`config.mk`:
```
export PLATFORM = asap7
export DESIGN_NAME = hack_cpu_ctrl
export DESIGN_NICKNAME = d
export VERILOG_FILES = /design/src/rtl/hack_pkg.sv /design/src/rtl/hack_jump_cond.sv /design/src/rtl/hack_cpu_ctrl.sv
export SDC_FILE = /design/constraint.sdc
export NUM_CORES = 1
export LEC_CHECK = 0
export ABC_AREA = 1
export BUFFER_PORTS_ARGS = -buffer_cell BUFx3_ASAP7_75t_R
export CORE_MARGIN = 2.5
export CORE_UTILIZATION = 43
export CORNER = BC
export CTS_CLUSTER_SIZE = 40
export DETAILED_ROUTE_END_ITERATION = 12
export GPL_TIMING_DRIVEN = 0
export PLACE_DENSITY_LB_ADDON = 0.3
export SLEW_MARGIN = 10
export SYNTH_ARGS = -nofsm -noshare
export SYNTH_HDL_FRONTEND = slang
export SYNTH_SLANG_ARGS = --single-unit
```
`constraint.sdc`:
```
# times in ps, capacitances in fF
create_clock -name clk -period 510 [get_ports clk]
set_clock_uncertainty 15 [all_clocks]
set_input_delay 102 -clock clk [delete_from_list [all_inputs] [get_ports clk]]
set_output_delay 102 -clock clk [all_outputs]
set_load 10 [all_outputs]
```
`src/rtl/hack_pkg.sv`:
```
// Shared types and constants for the Hack CPU control unit: state encoding,
// instruction field positions and datapath widths.
package hack_pkg;

  localparam int unsigned AddrW = 15;
  localparam int unsigned DataW = 16;

  localparam int unsigned IR_CINST   = 15;
  localparam int unsigned IR_A       = 12;
  localparam int unsigned IR_COMP_HI = 11;
  localparam int unsigned IR_COMP_LO = 6;
  localparam int unsigned IR_DEST_A  = 5;
  localparam int unsigned IR_DEST_D  = 4;
  localparam int unsigned IR_DEST_M  = 3;
  localparam int unsigned IR_JLT     = 2;
  localparam int unsigned IR_JEQ     = 1;
  localparam int unsigned IR_JGT     = 0;

  typedef enum logic [2:0] {
    StFetch,
    StDecode,
    StMemRd,
    StExec,
    StMemWr,
    StCommit,
    StHalted
  } state_e;

endpackage

```
`src/rtl/hack_jump_cond.sv`:
```
// Combinational jump resolution from the lt/eq/gt jump bits and the latched
// ALU zero/negative flags.
module hack_jump_cond (
  input  logic [2:0] jump_i,
  input  logic       zr_i,
  input  logic       ng_i,
  output logic       take_o
);

  // jump_i = {lt, eq, gt}
  always_comb begin
    take_o = (jump_i[2] & ng_i) | (jump_i[1] & zr_i) | (jump_i[0] & ~zr_i & ~ng_i);
  end

endmodule

```
`src/rtl/hack_cpu_ctrl.sv`:
```
// Multi-cycle Hack CPU control unit driving an external combinational ALU.
// Optional self-loop halt detection is enabled by defining HACK_HALT_DETECT_EN.
module hack_cpu_ctrl
  import hack_pkg::*;
#(
  parameter logic [14:0] RESET_PC = 15'd0
) (
  input  logic              clk,
  input  logic              reset,
  output logic              imem_req,
  output logic [AddrW-1:0]  imem_addr,
  input  logic              imem_ack,
  input  logic [DataW-1:0]  imem_data,
  output logic              dmem_rd,
  output logic              dmem_wr,
  output logic [AddrW-1:0]  dmem_addr,
  output logic [DataW-1:0]  dmem_wdata,
  input  logic              dmem_ack,
  input  logic [DataW-1:0]  dmem_rdata,
  output logic [DataW-1:0]  alu_x,
  output logic [DataW-1:0]  alu_y,
  output logic              alu_zx,
  output logic              alu_nx,
  output logic              alu_zy,
  output logic              alu_ny,
  output logic              alu_f,
  output logic              alu_no,
  input  logic [DataW-1:0]  alu_out,
  input  logic              alu_zr,
  input  logic              alu_ng,
  output logic [AddrW-1:0]  pc,
  output logic              halt
);

  localparam logic [AddrW-1:0] PcOne = 15'd1;

  state_e           state_q, state_d;
  logic [AddrW-1:0] pc_q, pc_d;
  logic [DataW-1:0] a_q, a_d;
  logic [DataW-1:0] d_q, d_d;
  logic [DataW-1:0] ir_q, ir_d;
  logic [DataW-1:0] mdr_q, mdr_d;
  logic [DataW-1:0] r_q, r_d;
  logic             zr_q, zr_d;
  logic             ng_q, ng_d;
  logic             imem_req_q, imem_req_d;
  logic             dmem_rd_q, dmem_rd_d;
  logic             dmem_wr_q, dmem_wr_d;
  logic             take;
  logic [AddrW-1:0] pc_inc;

  hack_jump_cond u_jump_cond (
    .jump_i ({ir_q[IR_JLT], ir_q[IR_JEQ], ir_q[IR_JGT]}),
    .zr_i   (zr_q),
    .ng_i   (ng_q),
    .take_o (take)
  );

  assign pc_inc = pc_q + PcOne;

  always_ff @(posedge clk) begin
    if (reset) begin
      state_q    <= StFetch;
      pc_q       <= RESET_PC;
      a_q        <= '0;
      d_q        <= '0;
      ir_q       <= '0;
      mdr_q      <= '0;
      r_q        <= '0;
      zr_q       <= 1'b0;
      ng_q       <= 1'b0;
      imem_req_q <= 1'b0;
      dmem_rd_q  <= 1'b0;
      dmem_wr_q  <= 1'b0;
    end else begin
      state_q    <= state_d;
      pc_q       <= pc_d;
      a_q        <= a_d;
      d_q        <= d_d;
      ir_q       <= ir_d;
      mdr_q      <= mdr_d;
      r_q        <= r_d;
      zr_q       <= zr_d;
      ng_q       <= ng_d;
      imem_req_q <= imem_req_d;
      dmem_rd_q  <= dmem_rd_d;
      dmem_wr_q  <= dmem_wr_d;
    end
  end

  always_comb begin
    state_d = state_q;
    pc_d    = pc_q;
    a_d     = a_q;
    d_d     = d_q;
    ir_d    = ir_q;
    mdr_d   = mdr_q;
    r_d     = r_q;
    zr_d    = zr_q;
    ng_d    = ng_q;

    case (state_q)
      StFetch: begin
        // An ack with no request outstanding is ignored.
        if (imem_req_q && imem_ack) begin
          ir_d    = imem_data;
          state_d = StDecode;
        end
      end
      StDecode: begin
        if (!ir_q[IR_CINST]) begin
          a_d     = ir_q;
          pc_d    = pc_inc;
          state_d = StFetch;
        end else begin
          state_d = ir_q[IR_A] ? StMemRd : StExec;
        end
      end
      StMemRd: begin
        if (dmem_rd_q && dmem_ack) begin
          mdr_d   = dmem_rdata;
          state_d = StExec;
        end
      end
      StExec: begin
        r_d     = alu_out;
        zr_d    = alu_zr;
        ng_d    = alu_ng;
        state_d = ir_q[IR_DEST_M] ? StMemWr : StCommit;
      end
      StMemWr: begin
        if (dmem_wr_q && dmem_ack) begin
          state_d = StCommit;
        end
      end
      StCommit: begin
        // a_q still holds the pre-instruction A, so it is the jump target.
        pc_d = take ? a_q[AddrW-1:0] : pc_inc;
        if (ir_q[IR_DEST_A]) a_d = r_q;
        if (ir_q[IR_DEST_D]) d_d = r_q;
        state_d = StFetch;
`ifdef HACK_HALT_DETECT_EN
        if (take && (a_q[AddrW-1:0] == pc_q)) begin
          state_d = StHalted;
        end
`endif
      end
`ifdef HACK_HALT_DETECT_EN
      StHalted: state_d = StHalted;
`endif
      default: state_d = StFetch;
    endcase

    // Requests are registered so they rise on the state-entry edge.
    imem_req_d = (state_d == StFetch);
    dmem_rd_d  = (state_d == StMemRd);
    dmem_wr_d  = (state_d == StMemWr);
  end

  assign imem_req   = imem_req_q;
  assign imem_addr  = pc_q;
  assign dmem_rd    = dmem_rd_q;
  assign dmem_wr    = dmem_wr_q;
  assign dmem_addr  = a_q[AddrW-1:0];
  assign dmem_wdata = r_q;
  assign pc         = pc_q;

  assign alu_x = d_q;
  assign alu_y = ir_q[IR_A] ? mdr_q : a_q;
  assign {alu_zx, alu_nx, alu_zy, alu_ny, alu_f, alu_no} = ir_q[IR_COMP_HI:IR_COMP_LO];

`ifdef HACK_HALT_DETECT_EN
  assign halt = (state_q == StHalted) & ~reset;
`else
  assign halt = 1'b0;
`endif

endmodule

```
==> out/results.tsv, run 1 <==
stage	metric	value	unit
run_status	outcome	finished clean	
timing	finalCritPeriodShare	61.24	%
critical_path	path_common_cell	BUFx2	
finish	layout.nets	859	
critical_path	r2r_slack	289	ps
logic_synthesis	ys_seq_area_share	39.52	%
logic_synthesis	ys_warn_count	1	
clock_network	post_cts_resized	0	
drt	m2_length	732	um
logic_synthesis	synth_adder_area_share	0	%
power_and_ir_drop	totalPowerFinal	0.6132	mW
global_routing	grt_pass1_wl	3043	um
floorplanning	die_y	18.29	um
logic_synthesis	synth_top_area_share	39.52	%
clock_network	clk_latency	51	ps
clock_network	htreeDepth	3	
power_and_ir_drop	p_leak	66.21	nW
critical_path	path_max_fanout	10	
floorplanning	design.core.area	171.5	um2
clock_network	cts_tree	built	
job	drv_cap	0	
critical_path	cp_slowest_stage_delay	38	ps
clock_network	numCtsBuffers	9	
clock_network	ctsHoldBuffers	0	
floorplanning	die_x	18.29	um
drt	dr_wl_m3	891	um
timing	slew_violations	0	
critical_path	rr_endpoint	imem_addr[14]	
placed_design	portBuffers	154	
critical_path	path_delay_family	buffers and inverters	
finish	diodes	0	
clock_network	cts_buffer_depth	2	
drt	drt_pass1_iterations	4	
power_and_ir_drop	max-vdd-ir-drop	0.001889	V
timing	setup_viol	0	
clock_network	cts.sinks	103	
finish	layout_common_cells	160 x BUFx3, 104 x INVx1, 103 x DFFHQNx1	
logic_synthesis	async_flop_share	0	%
critical_path	crit_chain	BUFx2 > BUFx2 > NOR2x1 > AO21x1 > BUFx3	
critical_path	cp-start-kind	flip-flop	
logic_synthesis	ys_ff_latch	103	
timing	relSlewSlack	82.81	%
global_routing	grt_max_degree	19	
logic_synthesis	synth_comb_area_leader	compound AO/OA/AOI/OAI gates	
timing	rsz0062_at_grt	false	
finish	drive_above_1_share	44.57	%
critical_path	crit_path_end_kind	output pin	
critical_path	critPathBufInv	3	
global_routing	grtUsageTotal	7.190	%
global_routing	overflow	0	
floorplanning	io_pins	157	
timing	hold_viol	0	
logic_synthesis	synth_area_leaders	DFFHQNx1 40%, OA211x2 7.4%, AO21x1 7.1%	
drt	wire_per_inst	2.236	um
logic_synthesis	synth-compound-area-share	27.42	%
clock_network	clkSlewWorstSetupHoldPaths	23	ps
logic_synthesis	synth.avg_cell_area	0.1187	um2
drt	drtIter0Drc	114	
drt	num_vias	5811	
min_path	hold_class	flip-flop to flip-flop	
logic_synthesis	synth_xor_area_share	0	%
critical_path	worst-r2r-cell-count	9	
drt	dr_wl_m4	274	um
global_routing	first_global_vias	5492	
placed_design	gp_congestion	0.5773	
logic_synthesis	synthCells	640	
timing	period_needed	312.3	ps
logic_synthesis	synth_simple_gate_area_share	19.59	%
drt	drt-vias-per-instance	6.414	
logic_synthesis	synthesis.area	75.99	um2
floorplanning	initial_core_util	44.32	%
logic_synthesis	synth_nets	694	
finish	nFillCells	932	
floorplanning	die_area	334.6	um2
power_and_ir_drop	powerDensity	6465	mW/mm2
timing	setup-tns-final	0	ps
floorplanning	rows	48	
drt	drc	0	
finish	area.growth.synth_to_final	24.83	%
critical_path	cp.arrival	195	ps
min_path	min_from	imem_addr[11]	
clock_network	cts_setup_buffers	0	
logic_synthesis	synthFlopType	DFFHQNx1	
critical_path	r2r_start	state_q[0]	
drt	drtAntennaViolNets	0	
finish	layout_commonest_cell	BUFx3	
critical_path	cpMaxStageDelayCell	DFFHQNx1	
min_path	worstHoldEndpoint	imem_addr[11]	
placed_design	hpwl	1689	um
clock_network	clock-root-buffer	BUFx4	
critical_path	critPathKind	flip-flop to output pin	
timing	worst_slew_pin_slew	55.01	ps
min_path	holdPathStages	1	
logic_synthesis	synthDistinctLibCells	29	
drt	totalWireLength	2026	um
critical_path	cp_data_required_time	393	ps
logic_synthesis	synth_area_leader_cell	DFFHQNx1	
timing	max_clock_freq	3202	MHz
[layout make-up]
cell class / instances / area (um2) / share of cell area (%)
buffer: 67 / 5.205 / 5.487
clock buffer: 11 / 1.429 / 1.506
clock inverter: 5 / 1.166 / 1.230
inverter: 111 / 4.986 / 5.257
multi-input combinational: 358 / 35.72 / 37.66
sequential: 103 / 30.03 / 31.66
tap: 96 / 2.799 / 2.951
tie: 1 / 0.04374 / 0.04611
timing repair buffer: 154 / 13.47 / 14.20
[metrics by stage]
step | hold slack [ps] | instances | setup WS [ps] | instance area [um2] | utilization (%)
after global placement | 21.19 | 890 | 249.2 | 92.26 | 53.81
after CTS | 22.34 | 906 | 196.5 | 94.86 | 55.32
after detailed placement | 21.89 | 890 | 247.7 | 92.26 | 53.81
final | 21.96 | 906 | 197.7 | 94.86 | 55.32
after global routing | 24.79 | 906 | 189.9 | 94.86 | 55.32
after floorplan | 20.15 | 640 | 264.4 | 75.99 | -
[flip-flops by register name, indices dropped and copies added (netlist names)]
| register | cells |
|---|---|
| a_q | 16 |
| alu_x | 16 |
| dmem_wdata | 16 |
| ir_q | 16 |
| mdr_q | 16 |
| imem_addr | 15 |
| state_q | 3 |
| dmem_rd | 1 |
| dmem_wr | 1 |
| imem_req | 1 |
| ng_q | 1 |
| zr_q | 1 |
[cells in the mapped netlist (5+ instances only)]
library cell,number
BUFx3,6
BUFx2,57
OA211x2,48
AND3x1,11
OAI21x1,13
INVx2,5
NAND3x1,5
AO21x1,62
OA21x2,44
NOR2x1,54
NAND2x1,61
AOI21x1,25
AND2x2,19
DFFHQNx1,103
INVx1,104
[how the worst max path moves through the flow]
stage          startpoint  endpoint  slack (ps)  depth (start not counted)
3_5_place_dp        reset  ir_q[12]         248                          5
2_1_floorplan    ir_q[12]  alu_y[0]         264                          4
4_1_cts          ir_q[12]  alu_y[4]         197                          5
3_3_place_gp        reset  ir_q[11]         249                          5
5_1_grt          ir_q[12]  alu_y[0]         190                          5
6_report         ir_q[12]  alu_y[4]         198                          5
[routing by layer]
layer | share of wire (%) | track usage, %
M2 | 36 | 14.30
M3 | 44 | 13.46
M4 | 14 | 4.354
M5 | 6.3 | 3.229
M6 | 0 | 0
M7 | 0 | 0
[cells by family (layout without fill, tap and decap cells)]
group	after synthesis	after routing
AOI/OAI and AO/OA	198	198
buffers and inverters	178	348
and+or+nand+nor	160	160
DFF	103	103
other	1	1
[where the power goes]
group,leakage [nW],internal (mW),switching [mW]
sequential,16.9,0.312,0.00411
combinational,47.7,0.0424,0.0597
clock,1.62,0.0802,0.115
total,66.2,0.435,0.179
(Power assumes the default switching activity.)
==> inputs of run 2 (changes only) <==
--- a/config.mk
+++ b/config.mk
@@ -5,7 +5,7 @@
 export SDC_FILE = /design/constraint.sdc
 export NUM_CORES = 1
 export LEC_CHECK = 0
-export ABC_AREA = 1
+export ABC_AREA = 0
 export BUFFER_PORTS_ARGS = -buffer_cell BUFx3_ASAP7_75t_R
 export CORE_MARGIN = 2.5
 export CORE_UTILIZATION = 43
==> constraint.sdc (replaced) <==
# times in ps, capacitances in fF
create_clock -name clk -period 290 [get_ports clk]
set_clock_uncertainty 15 [all_clocks]
set_input_delay 58 -clock clk [delete_from_list [all_inputs] [get_ports clk]]
set_output_delay 58 -clock clk [all_outputs]
set_load 10 [all_outputs]
==> run 2 against run 1 <==
Compared with the run above:
- synthesized cell count decreased by 5.8%
- power up 95%
- global-route usage increased by 0.64 points
- area after synthesis shrank 2.2%
- first-iteration DRC count up 5.3%
- routed wire length rose by 6.4%
- critical endpoint is now alu_y[1]
- largest cell class unchanged
==> out/results.tsv, run 2 <==
stage	metric	value	unit
global_routing	first_global_vias	5716	
timing	worst_slew_pin_slew	69.02	ps
placed_design	portBuffers	155	
floorplanning	rows	47	
floorplanning	die_area	329.2	um2
timing	finalCritPeriodShare	94.38	%
drt	drc	0	
finish	final_cells	866	
power_and_ir_drop	p_leak	63.99	nW
timing	period_needed	273.7	ps
job	drv_cap	0	
critical_path	crit_path_end_kind	output pin	
critical_path	critPathKind	flip-flop to output pin	
min_path	hold_class	primary input to flip-flop	
clock_network	cts_tree	built	
logic_synthesis	synth_common_cells	103 x DFFHQNx1, 97 x INVx1, 88 x OA211x2	
critical_path	worst-r2r-cell-count	6	
timing	relSlewSlack	78.43	%
finish	utilization	56.07	%
drt	drt-vias-per-instance	7.085	
critical_path	cp-start-kind	flip-flop	
global_routing	grtUsageTotal	7.825	%
timing	setup-tns-final	0	ps
power_and_ir_drop	clkPwrFrac	33.2	%
finish	nFillCells	898	
clock_network	ctsHoldBuffers	0	
clock_network	cts_setup_buffers	0	
floorplanning	design.core.area	165.8	um2
drt	drtIter0Drc	120	
logic_synthesis	synthCells	603	
logic_synthesis	synth_area_leader_cell	DFFHQNx1	
logic_synthesis	async_flop_share	0	%
global_routing	grt_pass1_wl	3200	um
finish	drive_above_1_share	49.22	%
logic_synthesis	synth_nets	657	
logic_synthesis	synth.most_common_cell	DFFHQNx1	
clock_network	cts_buffer_depth	2	
run_status	outcome	finished clean	
logic_synthesis	synthesis.area	74.30	um2
logic_synthesis	ys_seq_area_share	40.42	%
logic_synthesis	synthFlopType	DFFHQNx1	
placed_design	hpwl	1758	um
logic_synthesis	ys_ff_latch	103	
clock_network	cts.sinks	103	
power_and_ir_drop	p_seq_share	47.1	%
finish	area.growth.synth_to_final	25.14	%
placed_design	dpl_worst_slack	36.86	ps
critical_path	cp.arrival	201	ps
finish	diodes	0	
timing	setup_viol	0	
placed_design	place_inst	852	
logic_synthesis	synth_area_leaders	DFFHQNx1 40%, OA211x2 14%, NAND2x1 8.7%	
timing	hold_viol	0	
global_routing	overflow	0	
logic_synthesis	synth_top_area_share	40.42	%
power_and_ir_drop	p_comb_share	19.6	%
timing	max_clock_freq	3654	MHz
floorplanning	io_pins	157	
clock_network	clock-root-buffer	BUFx4	
power_and_ir_drop	cellInternalPower	0.8665	mW
logic_synthesis	ys_warn_count	1	
drt	totalWireLength	2155	um
floorplanning	initial_core_util	44.80	%
drt	drt_pass1_iterations	4	
floorplanning	die_x	18.14	um
power_and_ir_drop	max-vdd-ir-drop	0.003257	V
power_and_ir_drop	powerDensity	12850	mW/mm2
floorplanning	die_y	18.14	um
clock_network	clkSlewWorstSetupHoldPaths	22	ps
timing	setup_ws	16.31	ps
logic_synthesis	synthDistinctLibCells	31	
timing	worst_hold_slack	10.27	ps
power_and_ir_drop	switching_share	27.46	%
finish	layout_common_cells	160 x BUFx3, 103 x DFFHQNx1, 97 x INVx1	
drt	drtAntennaViolNets	0	
clock_network	htreeDepth	3	
clock_network	numCtsBuffers	9	
critical_path	path_max_fanout	10	
clock_network	post_cts_resized	0	
timing	slew_violations	0	
drt	wire_per_inst	2.488	um
finish	layout_commonest_cell	BUFx3	
power_and_ir_drop	net-switching-power	0.3280	mW
global_routing	grt_max_degree	16	
critical_path	cp_data_required_time	217	ps
placed_design	gp_congestion	0.5818	
min_path	holdPathStages	2	
finish	regArea	30.03	um2
timing	rsz0062_at_grt	false	
finish	layout.nets	823	
clock_network	clk_latency	50	ps
logic_synthesis	synth.avg_cell_area	0.1232	um2
drt	num_vias	6136	
finish	multiInputGateArea	34.51	um2
[run 2: per-layer routing]
| layer | GRT usage [%] | routed length (um) | vias up |
|---|---|---|---|
| M7 | 0 | 0 | - |
| M6 | 0 | 0 | 0 |
| M5 | 4.236 | 188 | 0 |
| M4 | 3.861 | 271 | 123 |
| M3 | 14.79 | 946 | 447 |
| M2 | 15.59 | 748 | 3218 |
| M1 | - | - | 2348 |
[run 2: worst max-delay path, stage by stage (launching register included)]
cell,delay [ps]
DFFHQNx1,36
BUFx2,24
BUFx2,32
NAND2x1,16
OA21x2,17
BUFx3,20
[run 2: logic make-up (layout without fill, tap and decap cells)]
group,after synthesis,in the layout,share of synthesized area (%)
other,1,1,0.05887
buffers and inverters,171,340,13.07
AOI/OAI and AO/OA,181,181,28.79
and+or+nand+nor,147,147,17.66
DFF,103,103,40.42
[run 2: final cells by class]
type | count | area share [%]
Buffer | 74 | 5.881
Clock buffer | 14 | 2.556
Inverter | 97 | 4.563
Multi-Input combinational cell | 328 | 37.12
Sequential cell | 103 | 32.30
Tap cell | 94 | 2.948
Tie cell | 1 | 0.04704
Timing Repair Buffer | 155 | 14.58
[run 2: power groups by stage]
stage	logic (mW)	clock network [mW]	registers, mW
after CTS	0.236	0.399	0.563
after detailed placement	0.235	0	0.585
after global routing	0.243	0.414	0.563
after floorplan	0.168	0	0.582
final	0.235	0.397	0.563
after global placement	0.234	0	0.584
[run 2: worst paths after layout]
check	start	endpoint	slack, ps
max	ir_q[12]	alu_y[1]	16
min	alu_out[1]	dmem_wdata[1]	10
max reg2reg	state_q[1]	alu_x[7]	36
min reg2reg	a_q[11]	a_q[11]	31
[run 2: through the flow]
stage | total power [mW] | cell area (um2)
floorplan | 0.7501 | 74.30
global placement | 0.8182 | 90.60
detailed placement | 0.8197 | 90.60
CTS | 1.197 | 92.98
global route | 1.221 | 92.98
finish | 1.195 | 92.98
==> inputs of run 3 (changes only) <==
--- a/config.mk
+++ b/config.mk
@@ -10,6 +10,8 @@
 export CORE_MARGIN = 2.5
 export CORE_UTILIZATION = 43
 export CORNER = BC
+export CTS_BUF_LIST = BUFx8_ASAP7_75t_R BUFx16f_ASAP7_75t_R
+export CTS_CLUSTER_DIAMETER = 10
 export CTS_CLUSTER_SIZE = 40
 export DETAILED_ROUTE_END_ITERATION = 12
 export GPL_TIMING_DRIVEN = 0
==> constraint.sdc (replaced) <==
# times in ps, capacitances in fF
create_clock -name clk -period 320 [get_ports clk]
set_clock_uncertainty 15 [all_clocks]
set_input_delay 64 -clock clk [delete_from_list [all_inputs] [get_ports clk]]
set_output_delay 64 -clock clk [all_outputs]
set_load 10 [all_outputs]
==> run 3 against run 2 <==
Compared with the run above:
- clock power is 4% lower
- sequential share of layout area is 0.086 points lower
- hold slack better by 13 ps
- combinational power decreased by 9.4%
- utilization grew 0.15 points
- worst setup slack gained 31 ps
- global-route usage barely moved
- first-iteration DRC count is 47% higher
- critical endpoint unchanged
- highest routed layer unchanged
==> out/results.tsv, run 3 (synthesis results as in run 2) <==
stage	metric	value	unit
placed_design	portBuffers	155	
drt	wire_per_inst	2.506	um
finish	diodes	0	
timing	worst_slew_pin_slew	69.45	ps
floorplanning	die_area	329.2	um2
drt	totalWireLength	2170	um
placed_design	gp_congestion	0.5818	
clock_network	cts.sinks	103	
timing	hold_viol	0	
job	drv_cap	0	
critical_path	cp_data_required_time	241	ps
clock_network	clock-root-buffer	BUFx8	
timing	relSlewSlack	78.30	%
power_and_ir_drop	net-switching-power	0.3041	mW
global_routing	grtUsageTotal	7.840	%
clock_network	clkSlewWorstSetupHoldPaths	15	ps
clock_network	clk_latency	44	ps
drt	drt_pass1_iterations	5	
clock_network	numCtsBuffers	9	
floorplanning	die_y	18.14	um
placed_design	hpwl	1758	um
placed_design	dpl_worst_slack	66.86	ps
drt	drtAntennaViolNets	0	
floorplanning	initial_core_util	44.80	%
global_routing	first_global_vias	5710	
timing	setup_viol	0	
clock_network	cts_setup_buffers	0	
power_and_ir_drop	switching_share	27.50	%
timing	worst_hold_slack	23.10	ps
timing	slew_violations	0	
power_and_ir_drop	powerDensity	11860	mW/mm2
drt	num_vias	6159	
run_status	outcome	finished clean	
critical_path	path_max_fanout	10	
clock_network	cts_tree	built	
floorplanning	rows	47	
power_and_ir_drop	p_seq_share	46.4	%
power_and_ir_drop	max-vdd-ir-drop	0.003895	V
power_and_ir_drop	cellInternalPower	0.8017	mW
finish	area.growth.synth_to_final	25.47	%
clock_network	post_cts_resized	0	
global_routing	grt_pass1_wl	3205	um
clock_network	cts_buffer_depth	2	
timing	setup_ws	47.52	ps
critical_path	critPathKind	flip-flop to output pin	
clock_network	htreeDepth	3	
global_routing	grt_max_degree	16	
floorplanning	die_x	18.14	um
clock_network	ctsHoldBuffers	0	
finish	drive_above_1_share	48.96	%
critical_path	crit_path_end_kind	output pin	
drt	drt-vias-per-instance	7.112	
drt	drtIter0Drc	176	
global_routing	overflow	0	
power_and_ir_drop	p_leak	64.23	nW
floorplanning	design.core.area	165.8	um2
timing	finalCritPeriodShare	85.15	%
floorplanning	io_pins	157	
power_and_ir_drop	clkPwrFrac	34.3	%
power_and_ir_drop	p_comb_share	19.2	%
finish	layout_common_cells	160 x BUFx3, 103 x DFFHQNx1, 99 x INVx1	
finish	layout_commonest_cell	BUFx3	
critical_path	cp-start-kind	flip-flop	
timing	max_clock_freq	3670	MHz
min_path	hold_class	primary input to flip-flop	
critical_path	cp.arrival	193	ps
timing	rsz0062_at_grt	false	
timing	setup-tns-final	0	ps
drt	drc	0	
finish	layout.nets	823	
timing	period_needed	272.5	ps
## run 3: layout make-up
class	instances	area [um2]
Clock inverter	2	0.08748
Sequential cell	103	30.03
Timing Repair Buffer	155	13.56
Tie cell	1	0.04374
Multi-Input combinational cell	328	34.51
Buffer	74	5.468
Fill cell	893	72.61
Clock buffer	12	2.537
Inverter	97	4.243
Tap cell	94	2.741
## run 3: metal layers
layer / vias up / global-route usage [%] / wire length [um]
M1: 2348 / - / -
M2: 3251 / 15.60 / 766
M3: 431 / 14.94 / 964
M4: 129 / 4.233 / 267
M5: 0 / 3.732 / 172
M6: 0 / 0 / 0
M7: - / 0 / 0
## run 3: worst paths after layout
check	from	endpoint	slack, ps	cells past startpoint
setup / recovery	ir_q[12]	alu_y[1]	48	5
hold reg to reg	a_q[11]	a_q[11]	31	1
hold / removal	imem_data[12]	ir_q[12]	23	2
setup reg to reg	state_q[1]	alu_x[7]	68	6
## run 3: critical path: stages (launching register included)
cell      delay, ps
DFFHQNx1         35
BUFx2            24
BUFx2            32
NAND2x1          16
OA21x2           17
BUFx3            20
## run 3: metrics by stage
step / cells / power (mW) / area (um2) / utilization (%)
after detailed placement: 852 / 0.7429 / 90.60 / 54.63
after global placement: 852 / 0.7415 / 90.60 / 54.63
after global routing: 866 / 1.129 / 93.22 / 56.22
final: 866 / 1.106 / 93.22 / 56.22
after CTS: 866 / 1.108 / 93.22 / 56.22
after floorplan: 603 / 0.6798 / 74.30 / -
## run 3: power groups by stage
stage / clock network [mW] / logic, mW / registers (mW)
after floorplan: 0 / 0.152 / 0.528
after global placement: 0 / 0.212 / 0.530
after detailed placement: 0 / 0.213 / 0.530
after CTS: 0.381 / 0.214 / 0.514
after global routing: 0.396 / 0.220 / 0.514
final: 0.380 / 0.213 / 0.513
